File: config.mk
export PLATFORM = ihp-sg13g2
export DESIGN_NAME = err_metric_acc
export DESIGN_NICKNAME = d
export VERILOG_FILES = /design/src/rtl/err_metric_acc.sv
export SDC_FILE = /design/constraint.sdc
export NUM_CORES = 1
export LEC_CHECK = 0
export BUFFER_PORTS_ARGS = -buffer_cell sg13g2_buf_4
export CORE_UTILIZATION = 54
export DETAILED_ROUTE_END_ITERATION = 12
export GPL_ROUTABILITY_DRIVEN = 0
export GPL_TIMING_DRIVEN = 0
export PLACE_DENSITY_LB_ADDON = 0.2
export SETUP_SLACK_MARGIN = 0.3
export SYNTH_ARGS = -nofsm -noshare
export SYNTH_HDL_FRONTEND = slang
export SYNTH_SLANG_ARGS = --single-unit
File: constraint.sdc
create_clock -name clk -period 3.8 [get_ports clk]
set_input_delay 0.57 -clock clk [delete_from_list [all_inputs] [get_ports clk]]
set_output_delay 0.57 -clock clk [all_outputs]
set_load 0.01 [all_outputs]
File: src/rtl/err_metric_acc.sv
// Error-metric accumulator for an approximate multiplier: collects error count, signed/absolute
// error-distance sums and max error over N samples, then computes MED with a restoring divider.
module err_metric_acc #(
    parameter int W     = 16,
    parameter int N_W   = 16,
    parameter int ACC_W = 32
) (
    input  logic             clk,
    input  logic             rst_n,
    input  logic             start,
    input  logic [N_W-1:0]   num_samples,
    input  logic             in_valid,
    output logic             in_ready,
    input  logic [W-1:0]     exact,
    input  logic [W-1:0]     apprx,
    output logic             busy,
    output logic             done,
    output logic [N_W-1:0]   err_cnt,
    output logic [ACC_W:0]   sum_ed,
    output logic [ACC_W-1:0] sum_ed_abs,
    output logic [W-1:0]     max_ed,
    output logic [ACC_W-1:0] med,
    output logic [1:0]       dbg_state
);

    typedef enum logic [1:0] {S_IDLE = 2'd0, S_RUN = 2'd1, S_DIV = 2'd2, S_DONE = 2'd3} state_t;
    localparam int STEP_W = $clog2(ACC_W + 1);

    state_t             state_q, state_d;
    logic [N_W-1:0]     n_q, n_d, cnt_q, cnt_d, err_q, err_d;
    logic [ACC_W:0]     sum_ed_q, sum_ed_d;
    logic [ACC_W-1:0]   abs_q, abs_d, med_q, med_d, dvd_q, dvd_d;
    logic [W-1:0]       max_q, max_d;
    logic [N_W-1:0]     rem_q, rem_d;
    logic [STEP_W-1:0]  step_q, step_d;

    // Handshake: a pair transfers on any rising edge where in_valid && in_ready; in_ready is high only in RUN.
    logic           hs;
    logic [W:0]     diff;
    logic [W-1:0]   abs_diff;
    logic [N_W:0]   rem_shift;
    logic [N_W-1:0] rem_sub;
    logic           ge;

    assign hs        = (state_q == S_RUN) && in_valid;
    assign diff      = {1'b0, exact} - {1'b0, apprx};
    assign abs_diff  = diff[W] ? (~diff[W-1:0] + 1'b1) : diff[W-1:0];
    assign rem_shift = {rem_q, dvd_q[ACC_W-1]};
    assign ge        = rem_shift >= {1'b0, n_q};
    // When ge holds the difference is below n_q, so the low N_W bits carry the full remainder.
    assign rem_sub   = rem_shift[N_W-1:0] - n_q;

    always_comb begin
        state_d  = state_q;
        n_d      = n_q;
        cnt_d    = cnt_q;
        err_d    = err_q;
        sum_ed_d = sum_ed_q;
        abs_d    = abs_q;
        max_d    = max_q;
        med_d    = med_q;
        dvd_d    = dvd_q;
        rem_d    = rem_q;
        step_d   = step_q;
        case (state_q)
            S_IDLE, S_DONE: begin
                if (start) begin
                    err_d    = '0;
                    sum_ed_d = '0;
                    abs_d    = '0;
                    max_d    = '0;
                    med_d    = '0;
                    cnt_d    = '0;
                    n_d      = num_samples;
                    state_d  = (num_samples == '0) ? S_DONE : S_RUN;
                end
            end
            S_RUN: begin
                if (hs) begin
                    sum_ed_d = sum_ed_q + {{(ACC_W-W){diff[W]}}, diff};
                    abs_d    = abs_q + {{(ACC_W-W){1'b0}}, abs_diff};
                    err_d    = err_q + N_W'(diff != '0);
                    max_d    = (abs_diff > max_q) ? abs_diff : max_q;
                    cnt_d    = cnt_q + N_W'(1);
                    if (cnt_d == n_q) begin
                        state_d = S_DIV;
                        dvd_d   = abs_d;
                        rem_d   = '0;
                        step_d  = '0;
                    end
                end
            end
            S_DIV: begin
                rem_d  = ge ? rem_sub : rem_shift[N_W-1:0];
                dvd_d  = {dvd_q[ACC_W-2:0], ge};
                step_d = step_q + STEP_W'(1);
                if (step_q == STEP_W'(ACC_W - 1)) begin
                    med_d   = {dvd_q[ACC_W-2:0], ge};
                    state_d = S_DONE;
                end
            end
            default: state_d = S_IDLE;
        endcase
    end

    always_ff @(posedge clk) begin
        if (!rst_n) begin
            state_q  <= S_IDLE;
            n_q      <= '0;
            cnt_q    <= '0;
            err_q    <= '0;
            sum_ed_q <= '0;
            abs_q    <= '0;
            max_q    <= '0;
            med_q    <= '0;
            dvd_q    <= '0;
            rem_q    <= '0;
            step_q   <= '0;
        end else begin
            state_q  <= state_d;
            n_q      <= n_d;
            cnt_q    <= cnt_d;
            err_q    <= err_d;
            sum_ed_q <= sum_ed_d;
            abs_q    <= abs_d;
            max_q    <= max_d;
            med_q    <= med_d;
            dvd_q    <= dvd_d;
            rem_q    <= rem_d;
            step_q   <= step_d;
        end
    end

    assign in_ready   = (state_q == S_RUN);
    assign busy       = (state_q == S_RUN) || (state_q == S_DIV);
    assign done       = (state_q == S_DONE);
    assign err_cnt    = err_q;
    assign sum_ed     = sum_ed_q;
    assign sum_ed_abs = abs_q;
    assign max_ed     = max_q;
    assign med        = med_q;
    assign dbg_state  = state_q;

endmodule

== Word-level counts from Yosys, hierarchy flattened ==
Index checks and enable logic that the tools add are counted.
Word-level totals
  bits in registers: 217
  latch bits: 0
  memory bits (writable): 0
  memory bits (read-only): 0
  bits of input ports: 52
  output and inout bits: 134
  word-level logic and storage cells: 80
  memories: 0
Cells by class
  add/sub/neg operators: 8
  multiply operators: 0
  div/mod/pow operators: 0
  $lt $le $gt $ge: 2
  equal/unequal tests: 10
  shifts and indexed selects: 0
  multiplexer cells: 33
  bitwise gates (word level): 1
  reductions and logical operators: 15
Operators with widths (number)
  32-bit case mux with 2 select lines: 3
  32-bit 2-to-1 mux: 5
  16-bit 2-to-1 mux: 9
  16-bit case mux with 2 select lines: 4
  33-bit 2-to-1 mux: 2
  33-bit case mux with 2 select lines: 1
  33-bit adder: 1
  16-bit by 1-bit adder with 16-bit output (second input constant): 2
  32-bit by 16-bit adder with 32-bit output: 1
  17-bit by 16-bit greater-or-equal comparator with 1-bit output: 1
  17-bit nonzero test: 1
  16-bit by 16-bit subtractor with 17-bit output: 1
  16-bit by 1-bit adder with 16-bit output: 1
  16-bit equality test: 1
  16-bit > comparator: 1
  16-bit zero test: 1
  16-bit NOT: 1
  16-bit subtractor: 1
  6-bit 2-to-1 mux: 2
  6-bit case mux with 2 select lines: 1
  2-bit 2-to-1 mux: 5
  3-bit AND reduction: 3
  4-bit AND reduction: 2
  6-bit by 1-bit adder with 6-bit output (second input constant): 1
  other kinds (12): 18

== Logic depth before layout (Yosys ltp) ==
Gate-level depths: netlist (run 1).
  depth after elaboration: 8
  depth in mapped cells: 28
  gate-level depth less buffers: 17

== Worst setup path before layout (run 1) ==
No wires, ideal clock.
  path type: input port to flip-flop
  start point: input exact[0]
  end point: register dvd_q[27]
  library setup time: 139 ps
  arrival time: 3636 ps
  required time: 3661 ps
  slack: 25 ps
  stages: 28
  path buffers: 11
  cell sequence: buf_8 nand2b_2 a221oi_1 buf_8 or3_1 buf_4 a221oi_1 buf_4 or4_1 buf_2 nor4_2 nand3_1 buf_4 and4_1 buf_8 xnor2_1 or4_1 buf_4 a221oi_1 or3_1 buf_2 o21ai_1 a221oi_1 buf_8 buf_16 nand3_1 xor2_1 a221oi_1
Between the ends
  word-level cells in the longest chain between the ends: 8
Ends and longest elaborated chain
  start: declaration: RTL line 14  | input logic [W-1:0] exact,
  16-bit by 16-bit subtractor with 17-bit output (*): RTL line 46  | assign diff = {1'b0, exact} - {1'b0, apprx};
  16-bit NOT: RTL line 47  | assign abs_diff = diff[W] ? (~diff[W-1:0] + 1'b1) : diff[W-1:0];
  16-bit by 1-bit adder with 16-bit output: RTL line 47
  16-bit 2-to-1 mux (*): RTL line 47
  32-bit by 16-bit adder with 32-bit output (*): RTL line 81  | abs_d = abs_q + {{(ACC_W-W){1'b0}}, abs_diff};
  32-bit 2-to-1 mux (*): RTL line 85  | if (cnt_d == n_q) begin
  32-bit 2-to-1 mux (*): RTL line 79  | if (hs) begin
  32-bit case mux with 2 select lines (*): RTL line 65  | case (state_q)
  end signal: assignment: RTL line 128  | dvd_q <= dvd_d;
  end: declaration: RTL line 32  | logic [ACC_W-1:0] abs_q, abs_d, med_q, med_d, dvd_q, dvd_d;
Every way passes the cells marked *; elsewhere a longest branch is shown, timed or not. The select of a mux whose other input is x is not followed.
A chain may end at the register's enable or synchronous reset.

== Worst setup path in the final report (run 1) ==
  start point: input apprx[0]
  end point: register abs_q[29] (netlist: sum_ed_abs[29])
Between the ends
  word-level cells in the longest chain between the ends: 7
Ends and longest elaborated chain
  start: declaration: RTL line 15  | input logic [W-1:0] apprx,
  16-bit by 16-bit subtractor with 17-bit output (*): RTL line 46
  16-bit NOT: RTL line 47
  16-bit by 1-bit adder with 16-bit output: RTL line 47
  16-bit 2-to-1 mux (*): RTL line 47
  32-bit by 16-bit adder with 32-bit output (*): RTL line 81
  32-bit 2-to-1 mux (*): RTL line 79
  32-bit case mux with 2 select lines (*): RTL line 65
  end signal: assignment: RTL line 125  | abs_q <= abs_d;
  end: declaration: RTL line 32
Marked as above.

==> results by group, run 1 <==
Synthesis
  – Syn_area_per_cell: 13.44 µm²
  – Sequential fraction of the synthesis area: 35.70%
  – Top_reg_cell synth: dfrbpq_1
  – Synth cell types: 37
  – Yosys reg bits: 217
  – Post-Syn Area: 29780 µm²
  – Syn Inst Count: 2216
  – Ys Warns: 1

Route
  – First-pass iteration count of the detailed router: 5
  – Drt total wl: 77760 µm
  – Via density: 6.171
  – DR WL/cell: 26.92 µm
  – Vias post-DR: 17830
  – DRC: 0
  – Antenna-violating nets left: 0
  – Initial DRC Count: 1496

Global route
  – Antenna violations before repair: 0
  – Vias in the first global route: 16740
  – Largest net degree at the start of global routing: 9
  – Total track usage: 13.27%
  – First-pass GRT wire length: 115100 µm
  – GRT Residual Overflow: 0

Setup path
  – CP max stage delay: 0.20 ns
  – Worst Setup End Kind: register
  – Slowest stage cell on the critical path: or4_1
  – Crit path max-delay family: simple AND/OR/NAND/NOR gates
  – Startpoint types: input pin
  – Crit path max fanout: 8
  – Critical path arrival: 4.15 ns
  – Crit path required time: 3.99 ns
  – Crit Path Class: in2reg
  – Worst path bufs/invs: 14

Clocking
  – Clock sink count: 217
  – Root Driver: buf_8
  – CTS buffer count: 33
  – CTS tree: built
  – Reg clk slew, reported paths: 0.03 ns
  – CTS H-Tree Depth: 2
  – Worst-skew pair later-pin latency: 0.31 ns
  – CTS max path bufs: 3

STA
  – Final Cycle Share: 104.3%
  – Worst Tran Pin Value: 0.3403 ns
  – Final Max Slew Viols: 0
  – Final WS setup: -0.1636 ns
  – Pins over their fanout limit: 0
  – Tmin final: 3.964 ns
  – Setup TNS: -2.156 ns
  – FMAX: 0.2523 GHz
  – Setup Skew: 0.01363 ns
  – WHS: 0.2947 ns
  – Rel. slew slack: 86.43%
  – Endpoints failing setup: 33
  – Final Hold Fails: 0
  – RSZ-0062 raised after global routing: true

Job
  – # Max-Cap Violations: 0

Floorplan
  – # IOs: 186
  – Site Rows: 61
  – Height of the die: 269.8 µm
  – N_taps: 0
  – Core area: 54010 µm²
  – Total die area: 72800 µm²
  – Initial core utilization: 55.13%
  – Die W: 269.8 µm

Layout
  – Diode count: 0
  – Final nets: 2941
  – Area Overhead vs Synth: 28.70%
  – Share of post-route cells with drive strength above 1: 14.61%

Power and ir drop
  – Max VDD drop: 0.002820 V
  – Leakage power total: 1243 nW
  – Total power: 0.006985 W
  – P per Cell Area: 182.3 nW/µm²

Placed design
  – Hpwl dp: 59790 µm
  – Port bufs: 170

Status
  – Outcome: finished, violations left
  – Failing checks: negative setup slack

Worst hold path
  – Hold WC Path Type: reg2reg
-- flip-flops by register name (all words and copies together) (netlist names) --
signal      count
cnt_q          16
rem_q          16
dbg_state       2
err_cnt        16
med            32
n_q            16
sum_ed_abs     32
max_ed         16
dvd_q          32
sum_ed         33
step_q          6
-- layout by cell type (no fill, tap or decap), types with 45 or more instances in the layout --
master / instances
inv_1: 87
buf_1: 413
buf_2: 68
nand3_1: 95
tiehi: 217
mux2_1: 48
o21ai_1: 207
nand2_1: 171
and2_1: 97
nand2b_1: 45
nor2_1: 216
a21o_1: 46
a22oi_1: 54
xnor2_1: 111
nor3_1: 45
buf_4: 195
dfrbpq_1: 217
a21oi_1: 133
-- routing by layer --
| layer | global-route usage (%) | wire (µm) | vias to the layer above | share of wire, % |
|---|---|---|---|---|
| Metal4 | 1.110 | 6423 | 8 | 8.3 |
| Metal5 | 0 | 34 | - | 0.044 |
| Metal1 | - | - | 8792 | - |
| Metal3 | 20.02 | 32560 | 941 | 42 |
| Metal2 | 33.44 | 38740 | 8088 | 50 |
-- power breakdown --
group / total (W) / switching [W] / internal [W]
clock network: 0.00189 / 0.000694 / 0.00120
registers: 0.00326 / 0.0000485 / 0.00321
logic: 0.00183 / 0.00105 / 0.000779
total: 0.00699 / 0.00179 / 0.00519
-- logic make-up (layout without fill, tap and decap cells) --
logic type | after synthesis | count (layout) | share of synthesized area [%]
AOI/OAI and AO/OA | 503 | 503 | 16.90
buffers and inverters | 377 | 834 | 9.750
and+or+nand+nor | 920 | 920 | 27.38
other | 1 | 217 | 0.02438
xor gates and xnor gates | 150 | 150 | 7.313
muxes | 48 | 48 | 2.925
DFF | 217 | 217 | 35.70
-- per-stage QoR --
stage,std cells,area [µm²],setup slack (ns),util (%)
floorplan,2432,31350,0.03817,-
global placement,2602,33820,-0.3389,62.62
detailed placement,2698,34520,-0.8917,63.91
CTS,2824,37260,-0.04642,68.98
global route,2889,38320,-0.3487,70.95
finish,2889,38320,-0.1636,70.95
-- timing repair --
| item | in CTS | in global routing |
|---|---|---|
| hold buffers | 0 | 0 |
| gates resized for setup | 97 | 92 |
| endpoints found under the setup margin | 95 | 117 |
| pin swaps | 61 | 53 |
| setup buffers | 91 | 65 |
-- worst paths after layout --
check | start | endpoint | slack, ns | cells past startpoint
worst min-delay path | med[16]$_SDFFE_PN0P_ | med[16]$_SDFFE_PN0P_ | 0.29 | 2
worst max register to register | cnt_q[2]$_SDFFE_PN0P_ | dvd_q[28]$_SDFFE_PN0P_ | 0.37 | 26
worst max-delay path | apprx[0] | sum_ed_abs[29]$_SDFFE_PN0P_ | -0.16 | 31
worst min register to register | med[16]$_SDFFE_PN0P_ | med[16]$_SDFFE_PN0P_ | 0.29 | 2
-- synthesized netlist by cell type (14+ instances only) --
| master | number | area, µm² |
|---|---|---|
| buf_4 | 14 | 203.2 |
| nor2_1 | 226 | 1640 |
| and2_1 | 99 | 898.1 |
| or2_1 | 19 | 172.4 |
| buf_2 | 39 | 353.8 |
| nor3_1 | 58 | 526.2 |
| nand2b_1 | 45 | 408.2 |
| a21o_1 | 46 | 584.2 |
| mux2_1 | 48 | 870.9 |
| xnor2_1 | 111 | 1611 |
| or3_1 | 15 | 190.5 |
| or4_1 | 14 | 203.2 |
| nand3b_1 | 17 | 215.9 |
| nand4_1 | 36 | 391.9 |
| a221oi_1 | 36 | 522.5 |
| a22oi_1 | 54 | 585.8 |
| dfrbpq_1 | 217 | 10630 |
| nand3_1 | 95 | 861.8 |
| and3_1 | 21 | 266.7 |
| o21ai_1 | 207 | 1878 |
| a21oi_1 | 158 | 1433 |
| nor2b_1 | 38 | 344.7 |
| nor4_1 | 34 | 370.1 |
| buf_1 | 229 | 1662 |
| xor2_1 | 39 | 566.1 |
| inv_1 | 87 | 473.6 |
| nand2_1 | 180 | 1306 |
-- final cells by class --
class                           instances  area [µm²]
Fill cell                            2555       15690
Buffer                                290        2633
Sequential cell                       217       10630
Inverter                               87       475.4
Multi-Input combinational cell       1621       16710
Clock buffer                           34        1433
Tie cell                              217        1575
Clock inverter                          1       5.443
Timing Repair Buffer                  422        4857
-- worst reg2reg max path, stage by stage, from the launching register on --
cell      delay, ns
dfrbpq_1       0.17
buf_2          0.11
and4_1         0.18
buf_4          0.11
and4_1         0.16
buf_2          0.11
nand3_1        0.09
buf_2          0.11
nor2_2         0.06
and2_1         0.10
buf_2          0.09
and2_1         0.09
buf_2          0.10
and2_1         0.10
buf_2          0.10
and2_1         0.09
buf_2          0.10
xnor2_1        0.07
o21ai_1        0.12
a21oi_2        0.09
nor4_1         0.15
buf_1          0.14
buf_1          0.20
buf_1          0.17
buf_1          0.20
o21ai_1        0.10
a221oi_1       0.16
Note: power is estimated with default switching activity, not from simulation.
==> run 2, diff against run 1 <==
--- a/config.mk
+++ b/config.mk
@@ -5,9 +5,10 @@
 export SDC_FILE = /design/constraint.sdc
 export NUM_CORES = 1
 export LEC_CHECK = 0
-export BUFFER_PORTS_ARGS = -buffer_cell sg13g2_buf_4
-export CORE_UTILIZATION = 54
+export CORE_UTILIZATION = 45
+export CTS_CLUSTER_DIAMETER = 50
 export DETAILED_ROUTE_END_ITERATION = 12
+export DONT_BUFFER_PORTS = 1
 export GPL_ROUTABILITY_DRIVEN = 0
 export GPL_TIMING_DRIVEN = 0
 export PLACE_DENSITY_LB_ADDON = 0.2
==> run 2 against run 1 <==
Compared with the run above:
- the run still ends with negative setup slack unresolved
- non-clock buffer count shrank 199
- combinational power shrank 9%
- final cell count shrank 5.3%
- critical path type unchanged
- register-to-register slack gained 0.05 ns
- clock power grew 50%
- hold slack gained 0.0045 ns
- critical path depth grew 5
==> results by group, run 2 (synthesized netlist as in run 1, its figures left out) <==
Floorplan
  – Die W: 292.2 µm
  – Initial core utilization: 45.78%
  – N_taps: 0
  – Core area: 65040 µm²
  – Height of the die: 292.2 µm
  – Total die area: 85400 µm²
  – Site Rows: 67
  – # IOs: 186

STA
  – Final Max Slew Viols: 0
  – Final Hold Fails: 0
  – Rel. slew slack: 85.07%
  – Setup Skew: 0.01205 ns
  – Worst Tran Pin Value: 0.3745 ns
  – Tmin final: 3.896 ns
  – Final Cycle Share: 102.5%
  – FMAX: 0.2567 GHz
  – Endpoints failing setup: 10
  – RSZ-0062 raised after global routing: true
  – Pins over their fanout limit: 0
  – Final WS setup: -0.09583 ns

Route
  – Initial DRC Count: 1020
  – Wire length on Metal2: 40110 µm
  – Antenna-violating nets left: 0
  – First-pass iteration count of the detailed router: 5
  – DR WL/cell: 28.36 µm
  – Wire length on Metal4: 4075 µm
  – DRC: 0
  – WL Metal3: 33370 µm
  – Vias post-DR: 16770
  – Via density: 6.130
  – Drt total wl: 77580 µm

Clocking
  – Clock sink count: 217
  – Worst-skew pair later-pin latency: 0.32 ns
  – Root Driver: buf_8
  – CTS H-Tree Depth: 3
  – CTS tree: built
  – CTS max path bufs: 3
  – CTS buffer count: 49
  – Reg clk slew, reported paths: 0.03 ns
  – Hold buffers post-CTS: 0

Global route
  – Total track usage: 11.52%
  – Antenna violations before repair: 0
  – Largest net degree at the start of global routing: 9
  – GRT Residual Overflow: 0
  – First-pass GRT wire length: 114600 µm
  – Vias in the first global route: 15880

Layout
  – Share of post-route cells with drive strength above 1: 9.832%
  – Commonest non-fill, non-tap cell in the layout: buf_1
  – Area Overhead vs Synth: 22.77%
  – Filler instances: 3708
  – Largest register FFs: 33
  – Commonest cells after routing, fill and taps aside: buf_1, nor2_1, dfrbpq_1, tiehi, o21ai_1
  – Final nets: 2758
  – Finished Layout Cells: 2736
  – Diode count: 0

Setup path
  – Most used cell, CP: buf_1
  – CP max stage delay: 0.23 ns
  – Startpoint types: input pin
  – Slowest stage cell on the critical path: a221oi_1
  – Critical path arrival: 4.06 ns
  – Crit path required time: 3.96 ns
  – Crit path max fanout: 8
  – Worst Setup End Kind: register
  – Crit Path Class: in2reg

Status
  – Outcome: finished, violations left
  – Failing checks: negative setup slack

Power and ir drop
  – Max VDD drop: 0.006052 V
  – Total power: 0.007795 W
  – Leakage power total: 1973 nW
  – P per Cell Area: 213.2 nW/µm²

Worst hold path
  – Hold WC Path Type: reg2reg

Placed design
  – Hpwl dp: 60900 µm
  – Port bufs: 0
  – Post-placement cell count: 2528

Job
  – # Max-Cap Violations: 0
==> run 2: stage by stage <==
step	setup WS, ns	hold slack (ns)	util, %	TNS [ns]	area (µm²)
after floorplan	0.03817	0.2767	-	0	31350
after global placement	-0.4456	0.2902	48.21	-14.81	31350
after detailed placement	-0.9499	0.2957	49.28	-37.76	32050
after CTS	-0.005493	0.3026	54.61	-0.01030	35520
after global routing	-0.2588	0.3164	56.21	-4.624	36550
final	-0.09583	0.2992	56.21	-0.4172	36550
==> run 2: where the power goes <==
group | internal [W] | total [W] | switching (W)
clock network | 0.00194 | 0.00283 | 0.000897
registers | 0.00322 | 0.00329 | 0.0000740
logic | 0.000687 | 0.00167 | 0.000982
==> run 2: worst paths after layout <==
kind	from	endpoint	slack, ns	depth (start not counted)
max	exact[0]	dvd_q[27]$_SDFFE_PN0P_	-0.1	36
min	step_q[4]$_SDFFE_PN0P_	step_q[4]$_SDFFE_PN0P_	0.30	2
max reg2reg	cnt_q[2]$_SDFFE_PN0P_	dvd_q[28]$_SDFFE_PN0P_	0.42	26
min reg2reg	step_q[4]$_SDFFE_PN0P_	step_q[4]$_SDFFE_PN0P_	0.30	2
==> run 2: timing repair <==
| item | CTS | global route |
|---|---|---|
| pin swaps | 41 | 80 |
| endpoints found under the setup margin | 102 | 113 |
| setup buffers | 73 | 54 |
| resized for setup | 74 | 102 |
==> run 2: layout make-up <==
type / count / area, µm² / area share [%]
Clock buffer: 58 / 2283 / 6.244
Inverter: 87 / 475.4 / 1.300
Timing Repair Buffer: 223 / 2105 / 5.758
Sequential cell: 217 / 10630 / 29.08
Multi-Input combinational cell: 1621 / 16690 / 45.65
Buffer: 290 / 2631 / 7.197
Tie cell: 217 / 1575 / 4.308
Clock inverter: 23 / 166.9 / 0.4566
==> run 2: worst max-delay path, delay by kind of cell <==
family	cells	cell delay [ns]
AOI/OAI and AO/OA	7	0.97
buffers and inverters	21	1.60
and+or+nand+nor	6	0.67
xor gates and xnor gates	2	0.24
==> run 2: layer usage <==
metal | global-route usage (%) | part of all wire, % | up-vias
Metal5 | 0 | 0.039 | -
Metal4 | 0.6909 | 5.3 | 4
Metal3 | 17.89 | 43 | 561
Metal2 | 28.61 | 52 | 7745
Metal1 | - | - | 8461
==> run 3, diff against run 2 <==
--- a/config.mk
+++ b/config.mk
@@ -11,7 +11,7 @@
 export DONT_BUFFER_PORTS = 1
 export GPL_ROUTABILITY_DRIVEN = 0
 export GPL_TIMING_DRIVEN = 0
-export PLACE_DENSITY_LB_ADDON = 0.2
+export PLACE_DENSITY = 0.63
 export SETUP_SLACK_MARGIN = 0.3
 export SYNTH_ARGS = -nofsm -noshare
 export SYNTH_HDL_FRONTEND = slang
==> run 3 against run 2 <==
Compared with the run above:
- the flow still finishes with violations (negative setup slack)
- fmax rose by 1.6%
- clock power rose by 17%
- flip-flop and latch count did not move
- design area rose by 1.7%
- register-to-register slack got worse by 0.09 ns
- largest cell class unchanged
- core utilization rose by 0.97 points
- hold slack improved by 0.0091 ns
- routed wire length fell by 0.42%
- final cell count rose by 0.69%
- highest routed layer unchanged
- die area did not move
- first-iteration DRC count rose by 0.20%
- total power rose by 6.8%
==> results by group, run 3 (synthesized netlist as in run 1, its figures left out) <==
Layout
  – Largest register FFs: 33
  – Diode count: 0
  – Area Overhead vs Synth: 24.89%
  – Finished Cell Area: 37190 µm²
  – Core Util, Final: 57.18%
  – Commonest cells after routing, fill and taps aside: buf_1, nor2_1, dfrbpq_1, tiehi, o21ai_1
  – Filler instances: 3725
  – Commonest non-fill, non-tap cell in the layout: buf_1
  – Final nets: 2774
  – Share of post-route cells with drive strength above 1: 10.89%

Route
  – Wire length on Metal2: 39020 µm
  – DR WL/cell: 28.04 µm
  – DRC: 0
  – Vias post-DR: 16750
  – First-pass iteration count of the detailed router: 6
  – WL Metal3: 33580 µm
  – Initial DRC Count: 1022
  – Drt total wl: 77260 µm
  – Wire length on Metal4: 4585 µm
  – Via density: 6.079
  – Antenna-violating nets left: 0

STA
  – RSZ-0062 raised after global routing: true
  – Final Hold Fails: 0
  – Final WS setup: -0.03311 ns
  – Worst Tran Pin Value: 0.3784 ns
  – FMAX: 0.2609 GHz
  – WHS: 0.3082 ns
  – Final Max Slew Viols: 0
  – Setup TNS: -0.1330 ns
  – Setup Skew: 0.01730 ns
  – Tmin final: 3.833 ns
  – Final Cycle Share: 100.9%
  – Endpoints failing setup: 8
  – Rel. slew slack: 84.91%
  – Pins over their fanout limit: 0

Setup path
  – Worst R2R Path Depth: 26
  – RR Endpoint: dvd_q[28]$_SDFFE_PN0P_
  – Critical path arrival: 4.01 ns
  – Worst Setup End Kind: register
  – Crit. Startpoint: apprx[1]
  – Crit Path Class: in2reg
  – Slowest stage cell on the critical path: or4_1
  – Crit path max fanout: 8
  – R2R setup slack: 0.33 ns
  – Startpoint types: input pin
  – Most used cell, CP: buf_4
  – Crit path required time: 3.97 ns
  – RR Startpoint: cnt_q[1]$_SDFFE_PN0P_
  – CP max stage delay: 0.23 ns

Global route
  – Antenna violations before repair: 0
  – GRT Residual Overflow: 0
  – Total track usage: 11.42%
  – Largest net degree at the start of global routing: 9
  – First-pass GRT wire length: 113800 µm
  – Vias in the first global route: 16030

Clocking
  – Reg clk slew, reported paths: 0.03 ns
  – CTS buffer count: 56
  – CTS max path bufs: 3
  – Root Driver: buf_8
  – CTS H-Tree Depth: 3
  – Worst-skew pair later-pin latency: 0.33 ns
  – Clock sink count: 217
  – CTS tree: built
  – Hold buffers post-CTS: 0

Worst hold path
  – Hold WC Path Type: reg2reg
  – Hold Path Sink: rem_q[3]$_SDFFE_PN0P_
  – Hold Startpoint: rem_q[3]$_SDFFE_PN0P_
  – Hold depth: 2

Floorplan
  – Initial core utilization: 45.78%
  – Core area: 65040 µm²
  – Height of the die: 292.2 µm
  – N_taps: 0
  – Site Rows: 67
  – Die W: 292.2 µm
  – # IOs: 186
  – Total die area: 85400 µm²

Power and ir drop
  – Total internal power: 0.006286 W
  – P per Cell Area: 223.8 nW/µm²
  – Sequential share of power: 39.5%
  – NetSw: 0.002035 W
  – Gate power share: 20.6%
  – Leakage power total: 1937 nW
  – Max VDD drop: 0.006722 V
  – Clock share of power: 39.9%
  – Net Sw Frac: 24.45%

Placed design
  – Hpwl dp: 60970 µm
  – Port bufs: 0
  – DP Worst Slack: -0.9205 ns
  – Placed cell areas: 32050 µm²

Status
  – Outcome: finished, violations left
  – Failing checks: negative setup slack

Job
  – # Max-Cap Violations: 0
[run 3: how the worst max path moves through the flow]
stage	end	slack, ns
CTS	dvd_q[25]$_SDFFE_PN0P_	0.001
global placement	err_cnt[15]$_SDFFE_PN0P_	-0.45
global route	dvd_q[27]$_SDFFE_PN0P_	-0.21
detailed placement	dvd_q[27]$_SDFFE_PN0P_	-0.92
finish	dvd_q[27]$_SDFFE_PN0P_	-0.03
floorplan	dvd_q[27]$_SDFFE_PN0P_	0.04
[run 3: final cells by class]
type                       instances  area [µm²]  share of cell area [%]
clock inverter                    22       168.7                  0.4538
multi-input combinational       1621       16670                   44.83
timing repair buffer             232        2261                   6.080
buffer                           290        2625                   7.060
inverter                          87       475.4                   1.278
clock buffer                      69        2781                   7.480
tie                              217        1575                   4.235
sequential                       217       10630                   28.59
[run 3: per-layer routing]
metal	share of wire, %	up-vias	track usage (%)
Metal1	-	8479	-
Metal2	51	7625	28.07
Metal3	43	635	18.05
Metal4	5.9	10	0.5608
Metal5	0.097	-	0
[run 3: worst max-delay path: cells and delay by family]
family | cells | cell delay (ns)
simple gates | 10 | 1.31
xor+xnor | 3 | 0.34
compound gates | 4 | 0.57
buf+inv | 13 | 1.20
[run 3: power by group through the flow]
| stage | Clock [W] | Combinational (W) | Sequential, W |
|---|---|---|---|
| detailed placement | 0 | 0.00144 | 0.00332 |
| global placement | 0 | 0.00136 | 0.00332 |
| finish | 0.00332 | 0.00171 | 0.00329 |
| global route | 0.00345 | 0.00187 | 0.00330 |
| floorplan | 0 | 0.00107 | 0.00328 |
| CTS | 0.00334 | 0.00155 | 0.00330 |
[run 3: what timing repair did]
action,in CTS,in global routing
setup endpoints to repair,101,106
hold endpoints to repair,0,0
pin swaps,55,86
setup buffers,71,65
resized for setup,89,102
cloned,0,0
[run 3: metrics by stage]
step                      instances  power (W)
final                          2755   0.008323
after global routing           2755   0.008621
after CTS                      2690   0.008186
after detailed placement       2528   0.004766
after global placement         2432   0.004678
after floorplan                2432   0.004352
